<file path="src/rtl/whack_game_ctrl.sv">
// whack_game_ctrl
//   Game sequencer for the whack-a-mole board. It turns the 1 Hz divider
//   output and the debounced buttons into the lit-mole pattern. It owns the
//   score and seconds-remaining registers that the display scan renders.
//
//   State table (value on the state port):
//     state     | meaning
//     IDLE  (0) | waiting for start, no mole lit
//     SPAWN (1) | one cycle: pick and latch the next mole
//     UP    (2) | a mole is lit, waiting for a hit or for its time to expire
//     GAP   (3) | no mole lit, waiting for the next second
//     DONE  (4) | game over, score and time frozen until start
//
//   Ports:
//     clk        in   system clock
//     rst        in   asynchronous active-high reset
//     tick_1hz   in   1 Hz level from the clock divider (same clock domain)
//     start_btn  in   debounced start button (level)
//     hit_btn    in   debounced hit buttons, one per mole (level)
//     mole_led   out  one-hot lit mole, 0 when none
//     score      out  current score (saturating)
//     time_left  out  seconds remaining in the game
//     game_over  out  high while in DONE
//     state      out  current state code
module whack_game_ctrl #(
  parameter int          N_MOLES         = 4,
  parameter int          GAME_SECONDS    = 30,
  parameter int          MOLE_UP_SECONDS = 2,
  parameter logic [7:0]  LFSR_SEED       = 8'hA5,
  parameter int          SCORE_W         = 8
) (
  input  logic               clk,
  input  logic               rst,
  input  logic               tick_1hz,
  input  logic               start_btn,
  input  logic [N_MOLES-1:0] hit_btn,
  output logic [N_MOLES-1:0] mole_led,
  output logic [SCORE_W-1:0] score,
  output logic [6:0]         time_left,
  output logic               game_over,
  output logic [2:0]         state
);

  localparam int                 IDX_W     = $clog2(N_MOLES);
  // An all-zero seed would lock the LFSR, so it is replaced by 1.
  localparam logic [7:0]         SEED_EFF  = (LFSR_SEED == 8'h00) ? 8'h01 : LFSR_SEED;
  localparam logic [6:0]         GAME_S    = 7'(GAME_SECONDS);
  localparam logic [3:0]         UP_S      = 4'(MOLE_UP_SECONDS);
  localparam logic [SCORE_W-1:0] SCORE_MAX = '1;

  typedef enum logic [2:0] {
    S_IDLE  = 3'd0,
    S_SPAWN = 3'd1,
    S_UP    = 3'd2,
    S_GAP   = 3'd3,
    S_DONE  = 3'd4
  } state_t;

  state_t              state_q, state_d;
  logic [N_MOLES-1:0]  mole_led_q, mole_led_d;
  logic [SCORE_W-1:0]  score_q, score_d;
  logic [6:0]          time_left_q, time_left_d;
  logic [3:0]          up_cnt_q, up_cnt_d;
  logic [IDX_W-1:0]    prev_idx_q, prev_idx_d;
  logic [7:0]          lfsr_q, lfsr_d;
  logic                tick_q, start_q;
  logic [N_MOLES-1:0]  hit_q;

  logic                sec_pulse;
  logic                start_rise;
  logic [N_MOLES-1:0]  hit_rise;
  logic                correct_hit;
  logic                wrong_hit;
  logic                in_game;
  logic [IDX_W-1:0]    cand_idx;
  logic [IDX_W-1:0]    spawn_idx;

  // Rising-edge detect on the level inputs; the events are used in the same
  // cycle they are seen.
  assign sec_pulse   = tick_1hz & ~tick_q;
  assign start_rise  = start_btn & ~start_q;
  assign hit_rise    = hit_btn & ~hit_q;

  assign correct_hit = |(hit_rise & mole_led_q);
  assign wrong_hit   = |(hit_rise & ~mole_led_q);
  assign in_game     = (state_q == S_SPAWN) || (state_q == S_UP) || (state_q == S_GAP);

  // Fibonacci LFSR, taps x^8+x^6+x^5+x^4+1. It runs every cycle, so the
  // button timing of the player feeds into the mole choice.
  assign lfsr_d = {lfsr_q[6:0], lfsr_q[7] ^ lfsr_q[5] ^ lfsr_q[4] ^ lfsr_q[3]};

  // Never light the same mole twice in a row. N_MOLES is a power of two, so
  // the +1 wraps modulo N_MOLES naturally.
  assign cand_idx  = lfsr_q[IDX_W-1:0];
  assign spawn_idx = (cand_idx == prev_idx_q) ? cand_idx + IDX_W'(1) : cand_idx;

  always_comb begin
    state_d     = state_q;
    mole_led_d  = mole_led_q;
    score_d     = score_q;
    time_left_d = time_left_q;
    up_cnt_d    = up_cnt_q;
    prev_idx_d  = prev_idx_q;

    case (state_q)
      S_IDLE: begin
        mole_led_d  = '0;
        time_left_d = GAME_S;
        if (start_rise) begin
          score_d = '0;
          state_d = S_SPAWN;
        end
      end

      S_SPAWN: begin
        prev_idx_d = spawn_idx;
        mole_led_d = N_MOLES'(1) << spawn_idx;
        up_cnt_d   = UP_S;
        state_d    = S_UP;
      end

      S_UP: begin
        if (correct_hit) begin
          // A correct hit wins over any wrong hit in the same cycle.
          if (score_q != SCORE_MAX) begin
            score_d = score_q + SCORE_W'(1);
          end
          mole_led_d = '0;
          state_d    = S_GAP;
        end else begin
          if (wrong_hit && (score_q != '0)) begin
            score_d = score_q - SCORE_W'(1);
          end
          if (sec_pulse) begin
            up_cnt_d = up_cnt_q - 4'd1;
            if (up_cnt_q == 4'd1) begin
              mole_led_d = '0;
              state_d    = S_GAP;
            end
          end
        end
      end

      S_GAP: begin
        mole_led_d = '0;
        if (sec_pulse) begin
          state_d = S_SPAWN;
        end
      end

      S_DONE: begin
        if (start_rise) begin
          score_d     = '0;
          time_left_d = GAME_S;
          state_d     = S_SPAWN;
        end
      end

      default: begin
        mole_led_d = '0;
        state_d    = S_IDLE;
      end
    endcase

    // The game clock runs in every in-game state. The final second overrides
    // whatever transition was chosen above, but the score update stays.
    if (in_game && sec_pulse) begin
      if (time_left_q == 7'd1) begin
        time_left_d = 7'd0;
        mole_led_d  = '0;
        state_d     = S_DONE;
      end else begin
        time_left_d = time_left_q - 7'd1;
      end
    end
  end

  always_ff @(posedge clk or posedge rst) begin
    if (rst) begin
      state_q     <= S_IDLE;
      mole_led_q  <= '0;
      score_q     <= '0;
      time_left_q <= GAME_S;
      up_cnt_q    <= '0;
      prev_idx_q  <= '0;
      lfsr_q      <= SEED_EFF;
      tick_q      <= 1'b0;
      start_q     <= 1'b0;
      hit_q       <= '0;
    end else begin
      state_q     <= state_d;
      mole_led_q  <= mole_led_d;
      score_q     <= score_d;
      time_left_q <= time_left_d;
      up_cnt_q    <= up_cnt_d;
      prev_idx_q  <= prev_idx_d;
      lfsr_q      <= lfsr_d;
      tick_q      <= tick_1hz;
      start_q     <= start_btn;
      hit_q       <= hit_btn;
    end
  end

  assign mole_led  = mole_led_q;
  assign score     = score_q;
  assign time_left = time_left_q;
  assign game_over = (state_q == S_DONE);
  assign state     = state_q;

endmodule

</file>
<file path="config.mk">
export PLATFORM = asap7
export DESIGN_NAME = whack_game_ctrl
export DESIGN_NICKNAME = d
export VERILOG_FILES = /design/src/rtl/whack_game_ctrl.sv
export SDC_FILE = /design/constraint.sdc
export NUM_CORES = 1
export LEC_CHECK = 0
export ABC_AREA = 1
export BUFFER_PORTS_ARGS = -buffer_cell BUFx2_ASAP7_75t_R
export CAP_MARGIN = 20
export CORE_MARGIN = 1.5
export CORE_UTILIZATION = 59
export CORNER = TC
export DETAILED_ROUTE_END_ITERATION = 7
export MAX_ROUTING_LAYER = M5
export PLACE_DENSITY = 0.86
export SLEW_MARGIN = 5
export SYNTH_ARGS = -nofsm -noshare
export SYNTH_HDL_FRONTEND = slang
export SYNTH_SLANG_ARGS = --single-unit
</file>
<file path="constraint.sdc">
# times in ps, capacitances in fF
create_clock -name clk -period 350 [get_ports clk]
set_input_delay 70 -clock clk [delete_from_list [all_inputs] [get_ports clk]]
set_output_delay 70 -clock clk [all_outputs]
set_load 10 [all_outputs]
</file>
==> After elaboration in Yosys (flattened, before gate mapping) <==
Cells that the tools add are included.
{ "word_totals": {"reg_bits": 42, "wordCells": 84} }
{ "classes": {"n_shift": 1, "addsub": 5, "eq_ne": 14, "n_reduce_logical": 15, "n_bitwise": 12, "n_mux": 27} }
{ "ops": {"columns": ["cell", "count"], "rows": [
  ["2-to-1 mux 8 bit", 4],
  ["2-to-1 mux 4 bit", 7],
  ["2-to-1 mux 3 bit", 7],
  ["2-to-1 mux 7 bit", 3],
  ["case mux 8 bit (2 select lines)", 1],
  ["case mux 7 bit (2 select lines)", 1],
  ["AND 4 bit", 3],
  ["case mux 3 bit (4 select lines)", 1],
  ["case mux 4 bit (3 select lines)", 1],
  ["adder 8 x 1 -> 8 bit (second input constant)", 1],
  ["inequality test 8 bit (second input constant)", 1],
  ["NOT 4 bit", 2],
  ["case mux 4 bit (2 select lines)", 1],
  ["nonzero test 8 bit", 1],
  ["OR reduction 4 bit", 2],
  ["subtractor 8 x 1 -> 8 bit (second input constant)", 1],
  ["== test 7 x 1 -> 1 bit (second input constant)", 1],
  ["subtractor 7 x 1 -> 7 bit (second input constant)", 1],
  ["== test 3 x 2 -> 1 bit (second input constant)", 2],
  ["inequality test 3 x 2 -> 1 bit (second input constant)", 2],
  ["== test 4 x 1 -> 1 bit (second input constant)", 1],
  ["inequality test 2 bit (second input constant)", 2],
  ["AND reduction 4 bit", 1],
  ["nonzero test 2 bit", 2],
  ["19 further kinds", 25]
]} }

==> Depth between registers and ports, before layout <==
Gate-level depths: netlist (run 1).
{ "logic_depth": {"word_depth": 8, "depth_mapped": 10, "mapped_depth_nobuf": 10} }

==> Worst setup path before layout (run 1) <==
OpenSTA, ideal clock, no wires.
{ "synth_path": {"path_type": "register to register", "start": "reg score_q[0] (netlist: score[0])", "end": "reg score_q[2] (netlist: score[2])", "n_path_buf": 1, "arrival_time_ps": 285.1, "required_ps": 321.4, "path_stages_with_launch": 8, "path_slack_ps": 36.3, "setup_ps": 28.6, "path_cell_list": "DFFASRHQNx1 INVx1 AND3x1 AND2x2 AO32x1 BUFx3 NOR2x1 OAI22x1"} }
{ "synth_between": {"elab_chain_len": 4} }
{ "synth_rtl": {"columns": ["item", "line", "text"], "rows": [
  ["start: declaration", "61", "logic [SCORE_W-1:0] score_q, score_d;"],
  ["start signal: assignment", "193", "score_q <= score_d;"],
  ["subtractor 8 x 1 -> 8 bit, or another cell as far along", "132", "score_d = score_q - SCORE_W'(1);"],
  ["2-to-1 mux 8 bit, or another cell as far along", "131", "if (wrong_hit && (score_q != '0)) begin"],
  ["2-to-1 mux 8 bit or inequality test 3 x 2 -> 1 bit (tied branches)", null, null],
  ["case mux 8 bit (2 select lines) or AND reduction 4 bit (tied branches)", null, null]
]} }
Several ways; a longest one is shown, not always the timed one. The select of a mux whose other input is x is not followed.
A chain may end at the register's enable or synchronous reset.

==> Worst setup path after layout (run 1) <==
{ "layout_path": {"start": "reg state_q[2] (netlist: state[2])", "end": "reg up_cnt_q[3]"} }
{ "layout_between": {"elab_chain_len": 3} }
{ "layout_rtl": {"columns": ["item", "line", "text"], "rows": [
  ["start: declaration", "59", "state_t state_q, state_d;"],
  ["start signal: assignment", "191", "state_q <= state_d;"],
  ["== test 3 x 2 -> 1 bit or == test 3 x 1 -> 1 bit (tied branches)", "105", "case (state_q)"],
  ["inequality test 2 bit (no line) or nonzero test 2 bit (tied branches)", null, null],
  ["AND reduction 3 bit (no line)", null, null],
  ["end signal: assignment", "195", "up_cnt_q <= up_cnt_d;"],
  ["end: declaration", "63", "logic [3:0] up_cnt_q, up_cnt_d;"]
]} }
Several ways; a longest one is shown, not always the timed one.

==> impl_metrics.toml, run 1 <==
[status]
outcome = "completed"

[min_path]
min_from = "tick_1hz"
min_path_cells = 1
min_path_type = "input port to flip-flop"
holdPathEnd = "tick_q"

[detailed_routing]
final_antenna_net_count = 0
drc = 0
drt-initial-drc-count = 68
totalWireLength_um = 613
vias = 2402
vias_per_cell = 6.11
wl_per_cell_um = 1.56
drt_first_pass_iters = 2

[power]
pwr_density_cell_mw_per_mm2 = 17500
vdd.ir_drop.worst_v = 0.00440
p_leak_nw = 29.3
p_sw_w = 0.000397
power_frac_clock_pct = 10.4
p_comb_share_pct = 61.9
internal_power_w = 0.000365
p_sw_share_pct = 52.1
p_seq_share_pct = 27.7
power_w = 0.000762

[cts]
clockBufferDepth = 2
cts_sinks = 42
postCtsHoldBufs = 0
cts.reportedPaths.clkPinSlew_ps = 41
cts_buffers = 5
cts-root-buf = "BUFx2"
clock_latency_ps = 56
cts_tree = "done"
cts_setup_buffers = 0
htreeDepth = 2
cts_resized = 0

[floorplanning]
die_height_um = 11.0
placementRows = 29
io_pins = 31
die_x_um = 11.0
dieArea_um2 = 121
start_util_pct = 60.6
design.core.area_um2 = 62.2

[yosys]
synth.avg_cell_area_um2 = 0.146
yosys_warnings = 1
netlist_area_um2 = 37.7
yosys.area.top_type = "DFFASRHQNx1"
synth_ff_type = "DFFASRHQNx1"
synth.most_common_cell = "DFFASRHQNx1"
yosys-top-cells-area = "DFFASRHQNx1 (42%), OAI21x1 (5.9%), NAND2x1 (5.3%)"
synth_top_area_share_pct = 42.2
ys_ff_latch = 42
synth.distinct_cells = 36
async_reset_ff_share_pct = 100
yosysSeqAreaShare_pct = 42.2
syn_inst = 259
synth_common_cells = "DFFASRHQNx1 (42), INVx1 (35), NAND2x1 (23), OAI21x1 (19), AO21x1 (15)"

[critical_path]
arrival_ps = 357
worst-setup-path-type = "flip-flop to flip-flop"
reg2reg_to = "up_cnt_q[3]"
worst-path-buf-inv = 2
critPathRequiredTime_ps = 390
cp_common_cell = "AOI21x1"
cp_max_fo = 7
r2r_cells = 9
crit_path_cell_trace = "INVx3 -> OR3x1 -> INVx2 -> AOI21x1 -> NOR2x2 -> AND3x4 -> NAND2x2 -> AOI21x1 -> OA21x2"
regToRegStartpoint = "state[2]"
crit_family = "simple AND/OR/NAND/NOR gates"
ff2ff_setup_slack_ps = 33
cpPeakStageDelay_ps = 85
endpoint_kind = "flip-flop"
startpoint_type = "flip-flop"
slowest_stage = "DFFASRHQNx1"

[sta]
min_period_over_period_pct = 90.5
slew_violations = 0
hold_viol = 0
tightest_slew_ps = 101
clock.fmax_ghz = 3.16
rsz0062_at_grt = "false"
skew_ps = 5.73
layout_setup_ws_ps = 33.3
final.min_clock_period_ps = 317
maxSlewHeadroom_pct = 68.3
fin_tns_setup_ps = 0
final-setup-viol-count = 0

[grt]
grt_usage_pct = 8.54
grt_max_degree = 23
grt_overflow = 0
grt_pass1_vias = 2355
grt_first_pass_wirelength_mm = 1.05

[placement]
gp_congestion = 0.609
dp_hpwl_um = 505
dpl_cell_area_um2 = 42.8
io_buffers = 30
pre_cts_ws_ps = 13.4
dp_cells = 385

[cells_and_area]
seq_area_um2 = 15.9
final_cells = 393
antenna_cells = 0
nFillCells = 339
final_layout_size_suffix_gt1_share_pct = 29.6
area_delta_synth_final_pct = 15.6
multiInputGateArea_um2 = 18.8
final_nets = 343
design_area_um2 = 43.6

[job]
max_cap_violations = 0
[how the worst max path moves through the flow]
stage	depth (start not counted)	slack, ps	endpoint	startpoint
6_report	9	33	up_cnt_q[3]	state[2]
5_1_grt	9	24	score[4]	hit_q[0]
3_3_place_gp	10	20	score[4]	hit_btn[0]
4_1_cts	9	36	up_cnt_q[3]	state[2]
2_1_floorplan	7	36	score[2]	score[0]
3_5_place_dp	10	13	score[4]	hit_btn[0]
[state kept, by name, indices dropped and copies added, names as in the netlist]
signal and count:
hit_q 4, lfsr_q 8, mole_led 4, prev_idx_q 2, score 8, start_q 1
state 3, tick_q 1, time_left 7, up_cnt_q 4
[power groups by stage]
stage / combinational (W) / sequential, W / clock, W
2_1_floorplan: 0.000439 / 0.000202 / 0
3_3_place_gp: 0.000468 / 0.000214 / 0
3_5_place_dp: 0.000473 / 0.000215 / 0
4_1_cts: 0.000474 / 0.000211 / 0.0000807
5_1_grt: 0.000492 / 0.000214 / 0.0000856
6_report: 0.000472 / 0.000211 / 0.0000792
[cells in the final DEF (no fill, tap or decap), drive strengths merged]
cell	netlist	routed
FA	1	1
AO21	15	15
AO32	1	1
OAI21	19	19
AND2	12	12
NOR3	1	1
DFFASRHQN	42	42
OR3	4	4
OR2	1	1
TIEHI	1	42
AND4	5	5
NOR2	22	22
OA22	1	1
NAND2	30	30
OA21	7	7
AND3	9	9
XOR2	11	11
XNOR2	1	1
OAI22	7	7
BUF	6	39
INV	44	46
AOI21	12	12
AO22	1	1
NAND3	4	4
AND5	2	2
[layer usage]
| metal | routed length, um | vias to the layer above | track usage (%) |
|---|---|---|---|
| M1 | - | 934 | - |
| M2 | 217 | 1318 | 14.4 |
| M3 | 319 | 129 | 13.5 |
| M4 | 52 | 21 | 1.94 |
| M5 | 23 | 0 | 2.00 |
| M6 | 0 | 0 | - |
| M7 | 0 | - | - |
[logic make-up (layout without fill, tap and decap cells)]
| group | after synthesis | in the layout | synth area share, % |
|---|---|---|---|
| and+or+nand+nor | 90 | 90 | 25.4 |
| xor gates and xnor gates | 12 | 12 | 5.22 |
| AOI/OAI and AO/OA | 63 | 63 | 18.7 |
| other | 1 | 42 | 0.116 |
| buffers and inverters | 50 | 85 | 7.78 |
| adders and majority gates | 1 | 1 | 0.542 |
| DFF | 42 | 42 | 42.2 |
[worst register-to-register path: stages (launching register included)]
cell	delay (ps)
DFFASRHQNx1	85
INVx3	19
OR3x1	61
INVx2	22
AOI21x1	20
NOR2x2	17
AND3x4	31
NAND2x2	12
AOI21x1	13
OA21x2	23
[metrics by stage]
| stage | utilization [%] | hold slack [ps] |
|---|---|---|
| floorplan | - | 46.6 |
| global placement | 68.9 | 47.3 |
| detailed placement | 68.9 | 47.5 |
| CTS | 70.1 | 6.94 |
| global route | 70.1 | 2.65 |
| finish | 70.1 | 7.90 |
[area by class of cell]
class	instances	area share (%)
tie	42	4.22
sequential	42	36.5
clock buffer	6	1.30
inverter	44	4.88
timing repair buffer	33	5.62
clock inverter	2	0.435
tap	58	3.88
multi-input combinational	166	43.1
No activity file was read; power rests on OpenSTA's default activity.
==> run 2: changes to the inputs <==
--- a/config.mk
+++ b/config.mk
@@ -14,6 +14,7 @@
 export DETAILED_ROUTE_END_ITERATION = 7
 export MAX_ROUTING_LAYER = M5
 export PLACE_DENSITY = 0.86
+export SETUP_SLACK_MARGIN = 40.0
 export SLEW_MARGIN = 5
 export SYNTH_ARGS = -nofsm -noshare
 export SYNTH_HDL_FRONTEND = slang
==> run 2 against run 1 <==
  * Clock power up 8.0%
  * Flip-flop and latch count unchanged
  * Via count up 1.7%
  * Critical path type is now flip-flop to primary output
  * Critical endpoint is now game_over
  * Largest power group unchanged
  * Highest routed layer unchanged
==> impl_metrics.toml, run 2 (synthesized netlist as in run 1, its figures left out) <==
[cts]
cts_tree = "done"
clock_latency_ps = 55
clockBufferDepth = 2
cts-root-buf = "BUFx2"
cts_buffers = 5
htreeDepth = 2
postCtsHoldBufs = 0
cts.reportedPaths.clkPinSlew_ps = 40
cts_sinks = 42

[floorplanning]
io_pins = 31
die_height_um = 11.0
dieArea_um2 = 121
design.core.area_um2 = 62.2
placementRows = 29
start_util_pct = 60.6
die_x_um = 11.0

[power]
vdd.ir_drop.worst_v = 0.00460
p_leak_nw = 31.6
power_w = 0.000782
pwr_density_cell_mw_per_mm2 = 17400

[grt]
grt_first_pass_wirelength_mm = 1.07
grt_pass1_vias = 2343
grt_usage_pct = 8.58
grt_overflow = 0
grt_max_degree = 23

[critical_path]
regToRegStartpoint = "hit_q[3]"
crit_path_cell_trace = "NAND2x2 -> NOR2x1 -> BUFx4f"
r2r_cells = 10
arrival_ps = 232
ff2ff_setup_slack_ps = 52
reg2reg_to = "score[7]"
slowest_stage = "DFFASRHQNx1"
cpPeakStageDelay_ps = 86
cp_max_fo = 5
worst-setup-path-type = "flip-flop to primary output"
endpoint_kind = "primary output"
critPathRequiredTime_ps = 280
critPathLaunch = "state[1]"
startpoint_type = "flip-flop"

[sta]
fin_tns_setup_ps = 0
rsz0062_at_grt = "false"
min_period_over_period_pct = 86.3
hold_viol = 0
clock.fmax_ghz = 3.31
tightest_slew_ps = 104
maxSlewHeadroom_pct = 67.6
skew_ps = 6.54
final.min_clock_period_ps = 302
final-setup-viol-count = 0
slew_violations = 0

[placement]
dpl_cell_area_um2 = 42.9
dp_hpwl_um = 499
gp_congestion = 0.604
dp_cells = 386
io_buffers = 30

[cells_and_area]
seq_area_um2 = 15.9
design_area_um2 = 44.9
final_cell_mix = "DFFASRHQNx1 (42), TIEHIx1 (42), BUFx2 (34), INVx1 (32), NAND2x1 (24)"
area_delta_synth_final_pct = 19.0
antenna_cells = 0
multiInputGateArea_um2 = 19.0
final_layout_size_suffix_gt1_share_pct = 32.9
final_nets = 355
nFillCells = 342
final_cells = 405

[status]
outcome = "completed"

[detailed_routing]
final_antenna_net_count = 0
wl_per_cell_um = 1.55
vias = 2442
vias_per_cell = 6.03
drt_first_pass_iters = 4
drt-initial-drc-count = 92
drc = 0
totalWireLength_um = 629

[min_path]
holdPathEnd = "tick_q"
min_from = "tick_1hz"
min_path_cells = 1
min_path_type = "input port to flip-flop"

[job]
max_cap_violations = 0
run 2: layer usage:
layer / global-route usage, % / wire [um]
M3: 13.6 / 324
M5: 2.04 / 23
M2: 14.6 / 236
M6: - / 0
M4: 1.81 / 45
M7: - / 0
run 2: through the flow:
step,setup WS [ps],util [%],hold WS [ps]
after global placement,16.7,69.1,47.2
after floorplan,42.8,-,46.6
after detailed placement,10.8,69.1,47.2
after CTS,41.4,71.1,8.56
after global routing,39.1,72.2,5.04
final,47.8,72.2,8.77
run 2: critical path, delay by kind of cell, from the launching register on:
family / cells / cell delay, ps
flip-flops: 1 / 86
buffers and inverters: 1 / 33
AND/OR/NAND/NOR: 2 / 56
run 2: repair_timing:
| item | 4_1_cts | 5_1_grt |
|---|---|---|
| pin swaps | 2 | 5 |
| setup endpoints to repair | 7 | 8 |
| setup buffers | 4 | 6 |
| gates cloned | 0 | 1 |
| resized for setup | 1 | 3 |
run 2: layout make-up:
cell class                 instances  area share (%)
sequential                        42            35.5
clock buffer                       7            1.72
tap                               58            3.77
clock inverter                     1           0.162
timing repair buffer              44            7.70
tie                               42            4.09
multi-input combinational        167            42.2
inverter                          44            4.81
run 2: power breakdown:
| part | internal, W | switching (W) | leakage [nW] |
|---|---|---|---|
| clock network | 0.0000396 | 0.0000459 | 1.03 |
| logic | 0.000184 | 0.000304 | 23.7 |
| registers | 0.000160 | 0.0000486 | 6.88 |
run 2: how the worst max path moves through the flow:
stage	endpoint	cells past startpoint
after CTS	score[1]	7
after detailed placement	score[6]	10
after global placement	score[4]	10
after global routing	score[4]	9
final	game_over	3
after floorplan	score[3]	8
==> run 3: changes to the inputs <==
--- a/config.mk
+++ b/config.mk
@@ -12,8 +12,9 @@
 export CORE_UTILIZATION = 59
 export CORNER = TC
 export DETAILED_ROUTE_END_ITERATION = 7
+export GPL_TIMING_DRIVEN = 0
 export MAX_ROUTING_LAYER = M5
-export PLACE_DENSITY = 0.86
+export PLACE_DENSITY_LB_ADDON = 0.15
 export SETUP_SLACK_MARGIN = 40.0
 export SLEW_MARGIN = 5
 export SYNTH_ARGS = -nofsm -noshare
==> run 3 against run 2 <==
  * Clock power decreased by 18%
  * Critical path depth increased by 7
  * Via count up 1.4%
  * Count of clock-buffer cells in the layout decreased by 1
  * Sequential share of layout area fell by 0.58 points
  * Utilization increased by 1.2 points
  * Register-to-register slack worse by 5 ps
  * Fmax is 0.37% lower
  * Critical path type is now flip-flop to flip-flop
==> impl_metrics.toml, run 3 (synthesized netlist as in run 1, its figures left out) <==
[status]
outcome = "completed"

[critical_path]
crit_family = "simple AND/OR/NAND/NOR gates"
cpPeakStageDelay_ps = 74
worst-path-buf-inv = 1
crit_path_cell_trace = "NAND2x2 -> NOR2x2 -> NOR2x2 -> NAND2x2 -> BUFx12f -> FAx1 -> NAND3x1 -> NAND2x1 -> XOR2x2 -> OAI21x1"
critPathRequiredTime_ps = 387
arrival_ps = 340
startpoint_type = "flip-flop"
slowest_stage = "DFFASRHQNx1"
worst-setup-path-type = "flip-flop to flip-flop"
cp_max_fo = 9
endpoint_kind = "flip-flop"

[cts]
cts.reportedPaths.clkPinSlew_ps = 38
cts_buffers = 5
clock_latency_ps = 54
cts-root-buf = "BUFx2"
cts_sinks = 42
htreeDepth = 2
clockBufferDepth = 2
cts_tree = "done"
postCtsHoldBufs = 0

[sta]
tightest_slew_ps = 98.7
fin_tns_setup_ps = 0
maxSlewHeadroom_pct = 69.2
final.min_clock_period_ps = 303
skew_ps = 5.42
hold_slack_ps = 11.1
final-setup-viol-count = 0
slew_violations = 0
min_period_over_period_pct = 86.7
clock.fmax_ghz = 3.30
rsz0062_at_grt = "true"
hold_viol = 0

[cells_and_area]
final_layout_size_suffix_gt1_share_pct = 33.6
area_delta_synth_final_pct = 21.0
nFillCells = 359
final_nets = 360
final_cell_mix = "DFFASRHQNx1 (42), TIEHIx1 (42), BUFx2 (34), INVx1 (32), NAND2x1 (23)"
design_area_um2 = 45.6
antenna_cells = 0
seq_area_um2 = 15.9
multiInputGateArea_um2 = 18.9

[power]
p_leak_nw = 33.4
power_w = 0.000781
internal_power_w = 0.000383
p_seq_share_pct = 26.0
pwr_density_cell_mw_per_mm2 = 17100
vdd.ir_drop.worst_v = 0.00418
p_comb_share_pct = 65.1
power_frac_clock_pct = 9.0
p_sw_w = 0.000398
p_sw_share_pct = 51.0

[job]
max_cap_violations = 0

[floorplanning]
start_util_pct = 60.6
dieArea_um2 = 121
die_height_um = 11.0
design.core.area_um2 = 62.2
placementRows = 29
die_x_um = 11.0
io_pins = 31

[detailed_routing]
final_antenna_net_count = 0
totalWireLength_um = 634
vias_per_cell = 6.05
wl_m2_um = 238
drt-initial-drc-count = 51
drt_first_pass_iters = 3
drc = 0
wl_m3_um = 328
wl_m4_um = 42
wl_per_cell_um = 1.55
vias = 2475

[placement]
dpl_cell_area_um2 = 43.7
io_buffers = 30
dp_hpwl_um = 508
gp_congestion = 0.601

[grt]
grt_first_pass_wirelength_mm = 1.10
grt_overflow = 0
grt_pass1_vias = 2386
grt_usage_pct = 8.95
grt_max_degree = 25

[min_path]
min_path_type = "input port to flip-flop"
==> run 3: cell count changes in the layout (fill, tap and decap cells not counted) <==
cell | previous run | this run
BUFx3 | 14 | 16
OR3x1 | 2 | 3
BUFx6f | 0 | 3
BUFx4f | 1 | 0
BUFx12f | 0 | 1
NAND2x1 | 24 | 23
BUFx8 | 0 | 1
BUFx16f | 0 | 1
OR3x2 | 2 | 1
BUFx10 | 2 | 0
==> run 3: routing by layer <==
layer | vias up | global-route usage (%) | part of all wire, %
M7 | - | - | 0
M6 | 0 | - | 0
M5 | 0 | 2.58 | 3.9
M4 | 23 | 1.84 | 6.6
M3 | 126 | 13.7 | 52
M2 | 1358 | 15.4 | 38
M1 | 968 | - | -
==> run 3: layout make-up <==
class,count,share of cell area [%]
Clock buffer,6,1.18
Tap cell,58,3.71
Inverter,44,4.73
Buffer,6,1.79
Multi-Input combinational cell,166,41.3
Tie cell,42,4.03
Clock inverter,1,0.160
Timing Repair Buffer,44,8.15
Sequential cell,42,34.9
==> run 3: stage by stage <==
stage	cells	utilization (%)	worst slack (ps)
6_report	409	73.4	46.7
2_1_floorplan	300	-	42.8
3_3_place_gp	388	69.8	23.6
3_5_place_dp	389	70.3	21.9
4_1_cts	396	71.3	40.3
5_1_grt	409	73.4	33.0
==> run 3: what timing repair did <==
action                                  CTS  global route
endpoints found under the setup margin    0             5
setup buffers                             0            13
resized for setup                         0             4
hold endpoints to repair                  0             0
==> run 3: final timing paths <==
check                      slack (ps)  cells past startpoint       from         to
min in group asynchronous          27                      2        rst   hit_q[0]
max                                47                     10   hit_q[2]   score[4]
min reg2reg                        40                      1  lfsr_q[6]  lfsr_q[7]
min                                11                      1  start_btn    start_q
max in group asynchronous         231                      3        rst  lfsr_q[2]
max reg2reg                        47                     10   hit_q[2]   score[4]
==> run 3: power groups by stage <==
| stage | clock network, W | registers (W) | logic, W |
|---|---|---|---|
| 2_1_floorplan | 0 | 0.000202 | 0.000439 |
| 3_3_place_gp | 0 | 0.000206 | 0.000492 |
| 6_report | 0.0000700 | 0.000203 | 0.000508 |
| 5_1_grt | 0.0000769 | 0.000205 | 0.000532 |
| 4_1_cts | 0.0000717 | 0.000203 | 0.000499 |
| 3_5_place_dp | 0 | 0.000207 | 0.000498 |
